==> config.mk <==
export PLATFORM = ihp-sg13g2
export DESIGN_NAME = mc_controller
export DESIGN_NICKNAME = d
export VERILOG_FILES = /design/src/rtl/mc_ctrl_pkg.sv /design/src/rtl/mc_controller_aludec.sv /design/src/rtl/mc_controller.sv
export SDC_FILE = /design/constraint.sdc
export NUM_CORES = 1
export LEC_CHECK = 0
export BUFFER_PORTS_ARGS = -buffer_cell sg13g2_buf_2
export CAP_MARGIN = 20
export CORE_MARGIN = 17
export CORE_UTILIZATION = 25
export CTS_CLUSTER_SIZE = 7
export DETAILED_ROUTE_END_ITERATION = 8
export PLACE_DENSITY = 0.48
export RECOVER_POWER = 50
export SYNTH_ARGS = -nofsm -noshare
export SYNTH_HDL_FRONTEND = slang
export SYNTH_HIERARCHICAL = 1
export SYNTH_SLANG_ARGS = --single-unit
==> constraint.sdc <==
create_clock -name clk -period 3.18 [get_ports clk]
set_input_delay 0.636 -clock clk [delete_from_list [all_inputs] [get_ports clk]]
set_output_delay 0.636 -clock clk [all_outputs]
set_load 0.02 [all_outputs]
==> src/rtl/mc_ctrl_pkg.sv <==
// Shared encodings for the multicycle MIPS control unit: FSM states, opcodes,
// funct codes, ALU control constants and the per-state control word.
package mc_ctrl_pkg;

    localparam logic [5:0] OP_RTYPE = 6'b000000;
    localparam logic [5:0] OP_J     = 6'b000010;
    localparam logic [5:0] OP_BEQ   = 6'b000100;
    localparam logic [5:0] OP_BNE   = 6'b000101;
    localparam logic [5:0] OP_ADDI  = 6'b001000;
    localparam logic [5:0] OP_LW    = 6'b100011;
    localparam logic [5:0] OP_SW    = 6'b101011;

    localparam logic [5:0] FN_ADD = 6'b100000;
    localparam logic [5:0] FN_SUB = 6'b100010;
    localparam logic [5:0] FN_AND = 6'b100100;
    localparam logic [5:0] FN_OR  = 6'b100101;
    localparam logic [5:0] FN_SLT = 6'b101010;

    localparam logic [2:0] ALU_ADD = 3'b010;
    localparam logic [2:0] ALU_SUB = 3'b110;
    localparam logic [2:0] ALU_AND = 3'b000;
    localparam logic [2:0] ALU_OR  = 3'b001;
    localparam logic [2:0] ALU_SLT = 3'b111;

    typedef enum logic [1:0] {
        ALUOP_ADD   = 2'b00,
        ALUOP_SUB   = 2'b01,
        ALUOP_FUNCT = 2'b10
    } aluop_t;

    typedef enum logic [3:0] {
        S_FETCH,
        S_DECODE,
        S_MEMADR,
        S_MEMRD,
        S_MEMWB,
        S_MEMWR,
        S_EXECUTE,
        S_ALUWB,
        S_BRANCH,
        S_ADDIEX,
        S_ADDIWB,
        S_JUMP
    } state_t;

    typedef struct packed {
        logic       iord;
        logic       memwrite;
        logic       irwrite;
        logic       regdst;
        logic       memtoreg;
        logic       regwrite;
        logic       alusrca;
        logic [1:0] alusrcb;
        logic [1:0] pcsrc;
        logic       pcwrite;
        logic       branch;
        aluop_t     aluop;
    } ctrl_t;

    // Moore control word for each state; anything not set stays 0 / add.
    function automatic ctrl_t state_ctrl(input state_t s);
        ctrl_t c;
        c       = '0;
        c.aluop = ALUOP_ADD;
        case (s)
            S_FETCH: begin
                c.irwrite = 1'b1;
                c.pcwrite = 1'b1;
                c.alusrcb = 2'b01;
            end
            S_DECODE:  c.alusrcb = 2'b11;
            S_MEMADR: begin
                c.alusrca = 1'b1;
                c.alusrcb = 2'b10;
            end
            S_MEMRD:   c.iord = 1'b1;
            S_MEMWB: begin
                c.memtoreg = 1'b1;
                c.regwrite = 1'b1;
            end
            S_MEMWR: begin
                c.iord     = 1'b1;
                c.memwrite = 1'b1;
            end
            S_EXECUTE: begin
                c.alusrca = 1'b1;
                c.aluop   = ALUOP_FUNCT;
            end
            S_ALUWB: begin
                c.regdst   = 1'b1;
                c.regwrite = 1'b1;
            end
            S_BRANCH: begin
                c.alusrca = 1'b1;
                c.aluop   = ALUOP_SUB;
                c.pcsrc   = 2'b01;
                c.branch  = 1'b1;
            end
            S_ADDIEX: begin
                c.alusrca = 1'b1;
                c.alusrcb = 2'b10;
            end
            S_ADDIWB:  c.regwrite = 1'b1;
            S_JUMP: begin
                c.pcsrc   = 2'b10;
                c.pcwrite = 1'b1;
            end
            default: ;
        endcase
        return c;
    endfunction

endpackage

==> src/rtl/mc_controller_aludec.sv <==
// ALU decoder: maps (aluop, funct) to the ALU's alucontrol code.
// Unknown funct values fall back to add.
import mc_ctrl_pkg::*;

module mc_aludec #(
    parameter int OP_W   = 6,
    parameter int ACTL_W = 3
) (
    input  logic [1:0]        aluop,
    input  logic [OP_W-1:0]   funct,
    output logic [ACTL_W-1:0] alucontrol
);

    always_comb begin
        alucontrol = ALU_ADD;
        case (aluop)
            ALUOP_ADD: alucontrol = ALU_ADD;
            ALUOP_SUB: alucontrol = ALU_SUB;
            ALUOP_FUNCT: begin
                case (funct)
                    FN_ADD:  alucontrol = ALU_ADD;
                    FN_SUB:  alucontrol = ALU_SUB;
                    FN_AND:  alucontrol = ALU_AND;
                    FN_OR:   alucontrol = ALU_OR;
                    FN_SLT:  alucontrol = ALU_SLT;
                    default: alucontrol = ALU_ADD;
                endcase
            end
            default: alucontrol = ALU_ADD;
        endcase
    end

endmodule

==> src/rtl/mc_controller.sv <==
// Multicycle MIPS control unit: Moore FSM with registered control word.
// Optional feature: define MC_CTRL_BNE_EN to add bne support.
import mc_ctrl_pkg::*;

module mc_controller #(
    parameter int OP_W   = 6,
    parameter int ACTL_W = 3
) (
    input  logic              clk,
    input  logic              reset,
    input  logic [OP_W-1:0]   op,
    input  logic [OP_W-1:0]   funct,
    input  logic              zero,
    output logic              iord,
    output logic              memwrite,
    output logic              irwrite,
    output logic              regdst,
    output logic              memtoreg,
    output logic              regwrite,
    output logic              alusrca,
    output logic [1:0]        alusrcb,
    output logic [1:0]        pcsrc,
    output logic              pcen,
    output logic [ACTL_W-1:0] alucontrol,
    output logic              illegal_op
);

    state_t              state_q, state_d;
    ctrl_t               ctrl_q;
    logic                illegal_d;
    logic                is_bne;
    logic [ACTL_W-1:0]   dec_alucontrol;

    always_comb begin
        state_d   = state_q;
        illegal_d = 1'b0;
        case (state_q)
            S_FETCH:  state_d = S_DECODE;
            S_DECODE: begin
                case (op)
                    OP_LW, OP_SW: state_d = S_MEMADR;
                    OP_RTYPE:     state_d = S_EXECUTE;
                    OP_BEQ:       state_d = S_BRANCH;
`ifdef MC_CTRL_BNE_EN
                    OP_BNE:       state_d = S_BRANCH;
`endif
                    OP_ADDI:      state_d = S_ADDIEX;
                    OP_J:         state_d = S_JUMP;
                    default: begin
                        state_d   = S_FETCH;
                        illegal_d = 1'b1;
                    end
                endcase
            end
            S_MEMADR: state_d = (op == OP_SW) ? S_MEMWR : S_MEMRD;
            S_MEMRD:  state_d = S_MEMWB;
            S_EXECUTE: state_d = S_ALUWB;
            S_ADDIEX: state_d = S_ADDIWB;
            default:  state_d = S_FETCH;
        endcase
    end

    // Control word is precomputed from the next state so outputs come straight from flops.
    always_ff @(posedge clk) begin
        if (reset) begin
            state_q <= S_FETCH;
            ctrl_q  <= state_ctrl(S_FETCH);
        end else begin
            state_q <= state_d;
            ctrl_q  <= state_ctrl(state_d);
        end
    end

    mc_aludec #(
        .OP_W   (OP_W),
        .ACTL_W (ACTL_W)
    ) u_aludec (
        .aluop      (ctrl_q.aluop),
        .funct      (funct),
        .alucontrol (dec_alucontrol)
    );

`ifdef MC_CTRL_BNE_EN
    assign is_bne = (op == OP_BNE);
`else
    assign is_bne = 1'b0;
`endif

    // Reset overrides the registered word so nothing is written while it is held.
    assign iord       = ~reset & ctrl_q.iord;
    assign memwrite   = ~reset & ctrl_q.memwrite;
    assign irwrite    = ~reset & ctrl_q.irwrite;
    assign regdst     = ~reset & ctrl_q.regdst;
    assign memtoreg   = ~reset & ctrl_q.memtoreg;
    assign regwrite   = ~reset & ctrl_q.regwrite;
    assign alusrca    = ~reset & ctrl_q.alusrca;
    assign alusrcb    = reset ? 2'b00 : ctrl_q.alusrcb;
    assign pcsrc      = reset ? 2'b00 : ctrl_q.pcsrc;
    assign pcen       = ~reset & (ctrl_q.pcwrite | (ctrl_q.branch & (zero ^ is_bne)));
    assign alucontrol = reset ? ALU_ADD : dec_alucontrol;
    assign illegal_op = ~reset & illegal_d;

endmodule

==> results of run 1 <==
cell usage in the layout, fill, tap and decap left out, types with 3 or more instances in the layout:
master	netlist	routed
tiehi	1	19
nand3_1	10	10
buf_2	0	24
a21oi_1	10	11
nand2_1	9	9
nor2_1	13	13
buf_1	2	13
nand2b_1	3	3
dfrbpq_1	19	19
inv_1	5	7
o21ai_1	8	8
buf_4	1	5
and2_1	4	4
nor3_1	5	6
nor2b_1	15	15
metrics by stage:
step           std cells  instance area (um2)
2_1_floorplan        149                 2180
6_report             186                 2420
3_5_place_dp         180                 2380
5_1_grt              186                 2420
3_3_place_gp         180                 2380
4_1_cts              186                 2460
sequential cells by signal (all words and copies together), names as in the netlist:
signal / cells
state_q: 4
ctrl_q: 15
metal layers:
layer	up-vias	GRT usage, %	share of wire [%]
Metal1	552	-	-
Metal3	18	5.53	44
Metal2	434	9.96	55
Metal5	-	0	0
Metal4	0	0	0.85
cell type report:
type	count	area share, %
timing repair buffer	37	12.9
sequential	19	38.4
clock buffer	5	3.00
multi-input combinational	99	38.4
inverter	6	1.35
clock inverter	1	0.225
tie	19	5.69
worst min-delay path by stage:
stage           endpoint  slack [ns]
3_3_place_gp   ctrl_q[9]        0.38
3_5_place_dp   ctrl_q[9]        0.38
2_1_floorplan  ctrl_q[9]        0.33
5_1_grt        ctrl_q[9]        0.43
6_report       ctrl_q[9]        0.39
4_1_cts        ctrl_q[9]        0.39
cells by family (layout without fill, tap and decap cells):
group	count (synthesis)	count (layout)	synth area share [%]
compound gates	22	22	10.7
xor+xnor	3	3	2.13
buf+inv	12	49	7.62
flops	19	19	45.4
other cells	1	19	0.354
simple gates	74	74	33.7
where the power goes:
part / total (mW) / switching [mW] / internal (mW)
clock network: 0.107 / 0.0486 / 0.0585
registers: 0.328 / 0.00128 / 0.327
logic: 0.0469 / 0.0285 / 0.0184
total: 0.483 / 0.0784 / 0.404
worst max-delay path, stage by stage:
cell	delay, ns
buf_2	0.07
buf_1	0.13
a21oi_1	0.09
o21ai_1	0.11
a21oi_1	0.08
nor2_1	0.06
buf_2	0.11
==> metrics.md, run 1 <==
| Metric | Value |
|---|---|
| First-pass GRT wire length | 6390 um |
| Pin count of the biggest net entering global routing | 9 |
| Status | finished, final reports clean |
| I/O pins | 31 |
| Syn Inst Count | roughly 130 |
| Leading area contributor after synthesis | dfrbpq_1 |
| Antenna Cells | 0 |
| Final setup viols | 0 |
| Share of layout cells above drive strength 1 | ~18% |
| Core area | between 7000 and 8000 um2 |
| Unrepaired setup endpoints after global routing | false |
| Ys Warns | 4 |
| Multi-input gate area | around 930 um2 |
| Drt initial violations | approximately 70 |
| Post-route setup slack | 1.26 ns |
| Critical Path Start Type | input port |
| Worst R2R Path Depth | 7 |
| Kind of critical path | input port to primary output |
| Die area | roughly 16,000 um2 |
| Critical R2R Launch | state_q[0] |
| Metal3 wire length | roughly 1700 um |
| Hold Crit Start | state_q[3] |
| Final TNS setup | 0 ns |
| P&R area growth vs syn | 18.2% |
| Avg Cell Area, Syn | approximately 16 um2 |
| Netlist cell types | 35 |
| Tmin final | around 1.9 ns |
| Starting Density | a little over a quarter |
| Top-count cell post-synth | dfrbpq_1 |
| Cells on Worst Hold Path | 2 |
| TAP cells | 0 |
| Skew final | about 0.0028 ns |
| Yosys reg bits | 19 |
| Yosys top cell area share | between 40% and 50% |
| Most used flip-flop cell after synthesis | dfrbpq_1 |
| Metal2 Wirelength | 2140 um |
| Sequential share of the synthesized area | a little under half |
| Pre-Repair DR Iteration Count | 4 |
| Worst EP arrival | about 1.3 ns |
| Total number of vias | 1,004 |
| Worst-Skew Late Latency | 0.18 ns |
| Max-cap check violation count | 0 |
| CTS tree | done |
| Vias in the first global route | approximately 1,000 |
| Total GRT Usage | under 10% |
| I/O Buffers | 30 |
| Die Span X | 125 um |
| Dpl ws | 1.26 ns |
| Slew @ Worst Pin | about 0.35 ns |
| Max Clock Freq | ~520 MHz |
| Drc violations | 0 |
| Num rows | 23 |
| Post-cts resize count | 0 |
| Power, Total | 0.483 mW |
| Reg area | just over 900 um2 |
| Crit-path max FO | 6 |
| Longest Clk Path Bufs | 2 |
| Total Nets Final | around 200 |
| Antenna viol nets, final | 0 |
| Fillers | ~550 |
| Setup bufs post-CTS | 0 |
| Setup crit end kind | primary output |
| CTS Buf Count | 5 |
| Pins over their fanout limit | 0 |
| Hold Slack | 0.387 ns |
| RR Endpoint | ctrl_q[3] |
| Slew Viols, Final | 0 |
| CP Launch Point | op[3] |
| Most instantiated cells after synthesis | dfrbpq_1, nor2b_1, nor2_1 |
| Final period util | between 60 and 70% |
| Clock Sinks | 19 |
| Average routed wire per standard cell | about 21 um |
| Max IR drop VDD | just under 600 uV |
| Post-Route Utilization | slightly above 30% |
| WL final | ~3900 um |
| Post-CTS Hold Buffers | 0 |
| Metal4 wire length | 33 um |
| Final Hold Fails | 0 |
| Worst R2R Setup Slack | between 1.5 and 2 ns |
| Initial antenna violation count | 0 |
| Worst Setup EP | illegal_op |
| Critical Path RT | between 2 and 3 ns |
| Clock-pin slew on the worst setup and hold paths | 0.04 ns |
| Congestion Overflow GR | 0 |
| Max-slew headroom | 86.1% |
| Power density cells | about 200 nW/um2 |
| Clock Root Buffer | buf_4 |
| Leak | 342 nW |
| Cell Area, Synth | slightly above 2000 um2 |
| Worst hold path class | flip-flop to flip-flop |
| Die height | about 120 um |
| Largest cells by area after synthesis | dfrbpq_1, nor2b_1, nor2_1 |
| H-tree levels | 2 |
| Via-per-instance ratio | 5.40 |
| Post-DP HPWL | roughly 3200 um |
| Routability congestion estimate | between 0.4 and 0.5 |
(Power assumes the default switching activity.)
==> run 2: changes to the inputs <==
PLACE_DENSITY = 0.5   (was 0.48)
clock period = 1.75 ns   (was 3.18 ns; I/O delays follow)
==> run 2 against run 1 <==
Effect of this change:
- hold slack got worse by 0.065 ns
- clock power rose by 90%
- routed wire length decreased by 3.3%
- first-iteration DRC count is 25% lower
- sequential cell count unchanged
- largest power group unchanged
- critical path depth decreased by 2
==> metrics.md, run 2 (same netlist as run 1, synthesis figures left out) <==
| Metric | Value |
|---|---|
| Total Nets Final | 203 (+0.50%) |
| Setup crit end kind | primary output |
| Setup bufs post-CTS | 0 (unchanged) |
| Metal3 wire length | 1810 um (+6.5%) |
| Final period util | 86.2% |
| Top Family by Delay on Critical Path | simple AND/OR/NAND/NOR gates |
| Initial antenna violation count | 0 (unchanged) |
| Busiest grt layer | Metal2 |
| P&R area growth vs syn | 19.1% |
| Post-cts resize count | 0 (unchanged) |
| CTS tree | done |
| Final Hold Fails | 0 (unchanged) |
| Power density cells | 362 nW/um2 (+82%) |
| Hold Slack | 0.322 ns (-0.0648 ns) |
| Max-slew headroom | 87.7% (+1.6 points) |
| Most frequent cells in the layout | buf_2, dfrbpq_1, tiehi |
| Post-DP HPWL | 3040 um (-5.7%) |
| Leak | 341 nW (-0.55%) |
| WL final | 3750 um (-3.3%) |
| Final TNS setup | 0 ns (unchanged) |
| Status | finished, final reports clean |
| Starting Density | 26.1% (unchanged) |
| Kind of critical path | flip-flop to primary output |
| Core area | 7850 um2 (unchanged) |
| Worst-Skew Late Latency | 0.19 ns (about the same) |
| CP max stage cell | nor2b_1 |
| Die height | 125 um (unchanged) |
| Routability congestion estimate | 0.491 (+0.76%) |
| Worst R2R Path Depth | 6 (-1) |
| Fin cells | 187 (+0.54%) |
| Pre-Repair DR Iteration Count | 4 (unchanged) |
| First-pass GRT wire length | 6130 um (-4.1%) |
| Die Span X | 125 um (unchanged) |
| Unrepaired setup endpoints after global routing | false |
| Final setup viols | 0 (unchanged) |
| Antenna Cells | 0 (unchanged) |
| Pins over their fanout limit | 0 (unchanged) |
| Congestion Overflow GR | 0 (unchanged) |
| Skew final | 0.00560 ns (+0.00283 ns) |
| Hold Path End | ctrl_q[9] |
| Drt initial violations | 52 (-25%) |
| Largest register FFs | 15 (unchanged) |
| Fillers | 551 (-0.54%) |
| Total GRT Usage | 3.61% (-0.12 points) |
| Die area | 15,500 um2 (unchanged) |
| Average routed wire per standard cell | 20.0 um (-3.8%) |
| Total number of vias | 997 (-0.70%) |
| Clock Sinks | 19 (unchanged) |
| Worst R2R Setup Slack | 0.53 ns (-1.46 ns) |
| Critical R2R Launch | state_q[0] |
| Metal2 Resource Use GR | 9.26% (-0.70 points) |
| Pin count of the biggest net entering global routing | 9 (unchanged) |
| Clock-pin slew on the worst setup and hold paths | 0.04 ns (about the same) |
| Worst hold path class | flip-flop to flip-flop |
| H-tree levels | 2 (unchanged) |
| CP peak stage delay | 0.24 ns (+0.11 ns) |
| Power, Total | 0.884 mW (+83%) |
| TAP cells | 0 (unchanged) |
| Max-cap check violation count | 0 (unchanged) |
| Crit-path max FO | 8 (+2) |
| Post-CTS Hold Buffers | 0 (unchanged) |
| Drc violations | 0 (unchanged) |
| GRT Metal4 Usage | 0.214% (+0.21 points) |
| Metal3 Resource Use GR | 5.48% (-0.046 points) |
| Critical Path RT | 1.40 ns (-1.14 ns) |
| Worst EP arrival | 1.16 ns (-0.12 ns) |
| Antenna viol nets, final | 0 (unchanged) |
| Commonest non-fill, non-tap cell in the layout | buf_2 |
| Max IR drop VDD | 1190 uV (+100%) |
| I/O Buffers | 30 (unchanged) |
| Share of layout cells above drive strength 1 | 17.6% (-0.095 points) |
| Metal2 Wirelength | 1860 um (-13%) |
| Vias in the first global route | 1,040 (+0.096%) |
| RR Endpoint | ctrl_q[7] |
| Num rows | 23 (unchanged) |
| WP buf/inv | 2 (-1) |
| Clock Root Buffer | buf_4 |
| Slew @ Worst Pin | 0.309 ns (-0.0391 ns) |
| Cells on Worst Hold Path | 2 (unchanged) |
| Via-per-instance ratio | 5.33 (-1.2%) |
| Largest registers | ctrl_q: 15 flops, state_q: 4 flops |
| Max Clock Freq | approximately 660 MHz |
| Tmin final | about 1.5 ns |
| I/O pins | 31 (unchanged) |
| Register bank with the most flops | ctrl_q |
| Hold Crit Start | state_q[0] |
| Slew Viols, Final | 0 (unchanged) |
| CTS Buf Count | 5 (unchanged) |
| Critical Path Start Type | flip-flop |
| # placed instances | 181 (+0.56%) |
| Crit-path cells | buf_1 > nor2b_1 > nand2_1 > nor2_1 > buf_2 |
| Longest Clk Path Bufs | 2 (unchanged) |
| Metal4 wire length | 76 um (+130%) |
==> run 2: cell types whose count changed in the layout (fill, tap and decap cells not counted) <==
cell,delta
a21oi_1,-1
a21oi_2,+1
buf_1,+3
buf_2,-2
inv_1,-1
inv_2,+1
nor2b_1,+1
nor2b_2,-1
nor4_1,-1
nor4_2,+1
==> run 2: area by class of cell <==
type | instances | area [um2] | share of cell area, %
multi-input cells | 99 | 943 | 38.7
flip-flops and latches | 19 | 931 | 38.1
repair buffers | 38 | 316 | 12.9
tie cells | 19 | 138 | 5.65
clock buffers | 5 | 72.6 | 2.97
inverters | 6 | 34.5 | 1.41
clock inverters | 1 | 5.44 | 0.223
==> run 2: metal layers <==
| layer | share of wire [%] | up-vias |
|---|---|---|
| Metal1 | - | 551 |
| Metal2 | 50 | 431 |
| Metal3 | 48 | 15 |
| Metal4 | 2.0 | 0 |
| Metal5 | 0 | - |
==> run 2: per-stage QoR <==
step | setup slack (ns) | instance area (um2) | util (%)
CTS | 0.283 | 2470 | 31.4
global placement | 0.306 | 2390 | 30.4
floorplan | 0.521 | 2180 | -
global route | 0.118 | 2440 | 31.1
detailed placement | 0.295 | 2390 | 30.4
finish | 0.242 | 2440 | 31.1
==> run 2: tightest hold or removal path: stages, from the launching register on <==
cell and delay, ns:
dfrbpq_1 0.19, nand3_1 0.04, a21oi_1 0.05
==> run 2: where the power goes <==
part / switching [mW] / total (mW) / internal, mW
registers: 0.00247 / 0.597 / 0.594
clock network: 0.0961 / 0.203 / 0.107
logic: 0.0514 / 0.0848 / 0.0333
total: 0.150 / 0.884 / 0.734
==> run 2: worst max path at each step <==
stage          depth (start not counted)    endpoint  slack (ns)       start
2_1_floorplan                          6   ctrl_q[8]        0.52       op[0]
6_report                               5  illegal_op        0.24  state_q[0]
3_5_place_dp                           7   ctrl_q[8]        0.30       op[0]
3_3_place_gp                           7   ctrl_q[8]        0.31       op[0]
4_1_cts                                5  illegal_op        0.28  state_q[0]
5_1_grt                                5  illegal_op        0.12  state_q[0]
==> run 3: changes to the inputs <==
PLACE_DENSITY = default   (was 0.5)
PLACE_DENSITY_LB_ADDON = 0.08   (was default)
==> run 3 against run 2 <==
Effect of this change:
- sequential share of layout area grew 0.17 points
- critical endpoint is now ctrl_q[8]
- via count grew 0.50%
- cell area shrank 0.45%
- fmax grew 7.3%
- die area is the same
- highest routed layer unchanged
- global-route usage grew 0.14 points
==> metrics.md, run 3 (same netlist as run 1, synthesis figures left out) <==
| Metric | Value |
|---|---|
| I/O Buffers | 30 (unchanged) |
| Finished Cell Area | 2430 um2 (-0.45%) |
| Power, Total | 0.885 mW (about the same) |
| Num rows | 23 (unchanged) |
| Antenna Cells | 0 (unchanged) |
| Unrepaired setup endpoints after global routing | false |
| Clock-pin slew on the worst setup and hold paths | 0.04 ns (about the same) |
| Power density cells | 364 nW/um2 (+0.54%) |
| WL final | 4030 um (+7.7%) |
| Drt initial violations | 36 (-31%) |
| Post-route setup slack | 0.345 ns (+0.103 ns) |
| Critical Path RT | 1.82 ns (+0.42 ns) |
| Register bank with the most flops | ctrl_q |
| Largest register FFs | 15 (unchanged) |
| Crit-path max FO | 5 (-3) |
| # placed instances | 181 (unchanged) |
| Core area | 7850 um2 (unchanged) |
| Die area | 15,500 um2 (unchanged) |
| Hold Slack | 0.381 ns (+0.0591 ns) |
| CTS tree | done |
| Post-DP HPWL | 3340 um (+9.8%) |
| Congestion Overflow GR | 0 (unchanged) |
| TAP cells | 0 (unchanged) |
| Clock Sinks | 19 (unchanged) |
| First-pass GRT wire length | 6390 um (+4.2%) |
| Setup bufs post-CTS | 0 (unchanged) |
| H-tree levels | 2 (unchanged) |
| CTS Buf Count | 5 (unchanged) |
| Starting Density | 26.1% (unchanged) |
| Tmin final | 1.41 ns (-0.103 ns) |
| Longest Clk Path Bufs | 2 (unchanged) |
| Via-per-instance ratio | 5.36 (+0.50%) |
| Most frequent cells in the layout | buf_2, dfrbpq_1, tiehi |
| Dpl ws | 0.281 ns (-0.0148 ns) |
| Final Hold Fails | 0 (unchanged) |
| Total Nets Final | 203 (unchanged) |
| Share of layout cells above drive strength 1 | 16.6% (-1.1 points) |
| Status | finished, final reports clean |
| Drc violations | 0 (unchanged) |
| Fillers | 561 (+1.8%) |
| Average routed wire per standard cell | 21.6 um (+7.7%) |
| Antenna viol nets, final | 0 (unchanged) |
| Skew final | 0.00629 ns (+0.000690 ns) |
| Initial antenna violation count | 0 (unchanged) |
| Setup crit end kind | flip-flop |
| Routability congestion estimate | 0.439 (-11%) |
| DP Area | 2390 um2 (unchanged) |
| Worst hold path class | flip-flop to flip-flop |
| I/O pins | 31 (unchanged) |
| Slew @ Worst Pin | 0.326 ns (+0.0170 ns) |
| Post-Route Utilization | 31.0% (-0.14 points) |
| Clock Root Buffer | buf_4 |
| Worst-Skew Late Latency | 0.19 ns (about the same) |
| Leak | 340 nW (about the same) |
| Pins over their fanout limit | 0 (unchanged) |
| Max Clock Freq | 712 MHz (+7.3%) |
| Largest registers | ctrl_q: 15 flops, state_q: 4 flops |
| Max-slew headroom | 87.0% (-0.68 points) |
| Total GRT Usage | 3.76% (+0.14 points) |
| Final setup viols | 0 (unchanged) |
| Fin cells | 187 (unchanged) |
| Final period util | 80.3% (-5.9 points) |
| Total number of vias | 1,002 (+0.50%) |
| Critical Path Start Type | input port |
| Max IR drop VDD | 5790 uV (+390%) |
| Pin count of the biggest net entering global routing | 9 (unchanged) |
| Max-cap check violation count | 0 (unchanged) |
| Worst EP arrival | 1.47 ns (+0.31 ns) |
| Die Span X | 125 um (unchanged) |
| Pre-Repair DR Iteration Count | 4 (unchanged) |
| Commonest non-fill, non-tap cell in the layout | buf_2 |
| Post-cts resize count | 0 (unchanged) |
| Vias in the first global route | 1,050 (+0.96%) |
| Post-CTS Hold Buffers | 0 (unchanged) |
| P&R area growth vs syn | 18.6% |
| Worst R2R Setup Slack | 0.52 ns (about the same) |
| Slew Viols, Final | 0 (unchanged) |
| Final TNS setup | 0 ns (unchanged) |
| Kind of critical path | input port to flip-flop |
| Die height | 125 um (unchanged) |
[run 3: layout make-up]
cell class / count / area (um2) / share of cell area (%)
Clock buffer: 5 / 72.6 / 2.99
Clock inverter: 1 / 5.44 / 0.224
Inverter: 6 / 32.7 / 1.34
Multi-Input combinational cell: 99 / 936 / 38.5
Sequential cell: 19 / 931 / 38.3
Tie cell: 19 / 138 / 5.68
Timing Repair Buffer: 38 / 314 / 12.9
[run 3: critical path: stages]
cell and delay [ns]:
buf_2 0.07, nor4_1 0.31, nand3_1 0.14, a221oi_1 0.31, nor3_1 0.10, nor3_1 0.13, nand2_1 0.06
[run 3: final timing paths]
check	startpoint	depth (start not counted)	endpoint
max	op[0]	7	ctrl_q[8]
min	state_q[1]	2	ctrl_q[9]
min reg2reg	state_q[1]	2	ctrl_q[9]
max reg2reg	state_q[0]	7	ctrl_q[7]
[run 3: power breakdown]
part           internal (mW)  total [mW]  switching [mW]
registers              0.594       0.596         0.00222
logic                 0.0327      0.0851          0.0524
clock network          0.107       0.204          0.0968
[run 3: per-layer routing]
layer | part of all wire [%] | vias to the layer above | wire length [um] | global-route usage, %
Metal1 | - | 552 | - | -
Metal2 | 58 | 432 | 2350 | 10.1
Metal3 | 40 | 18 | 1620 | 5.51
Metal4 | 1.6 | 0 | 66 | 0
Metal5 | 0 | - | 0 | 0
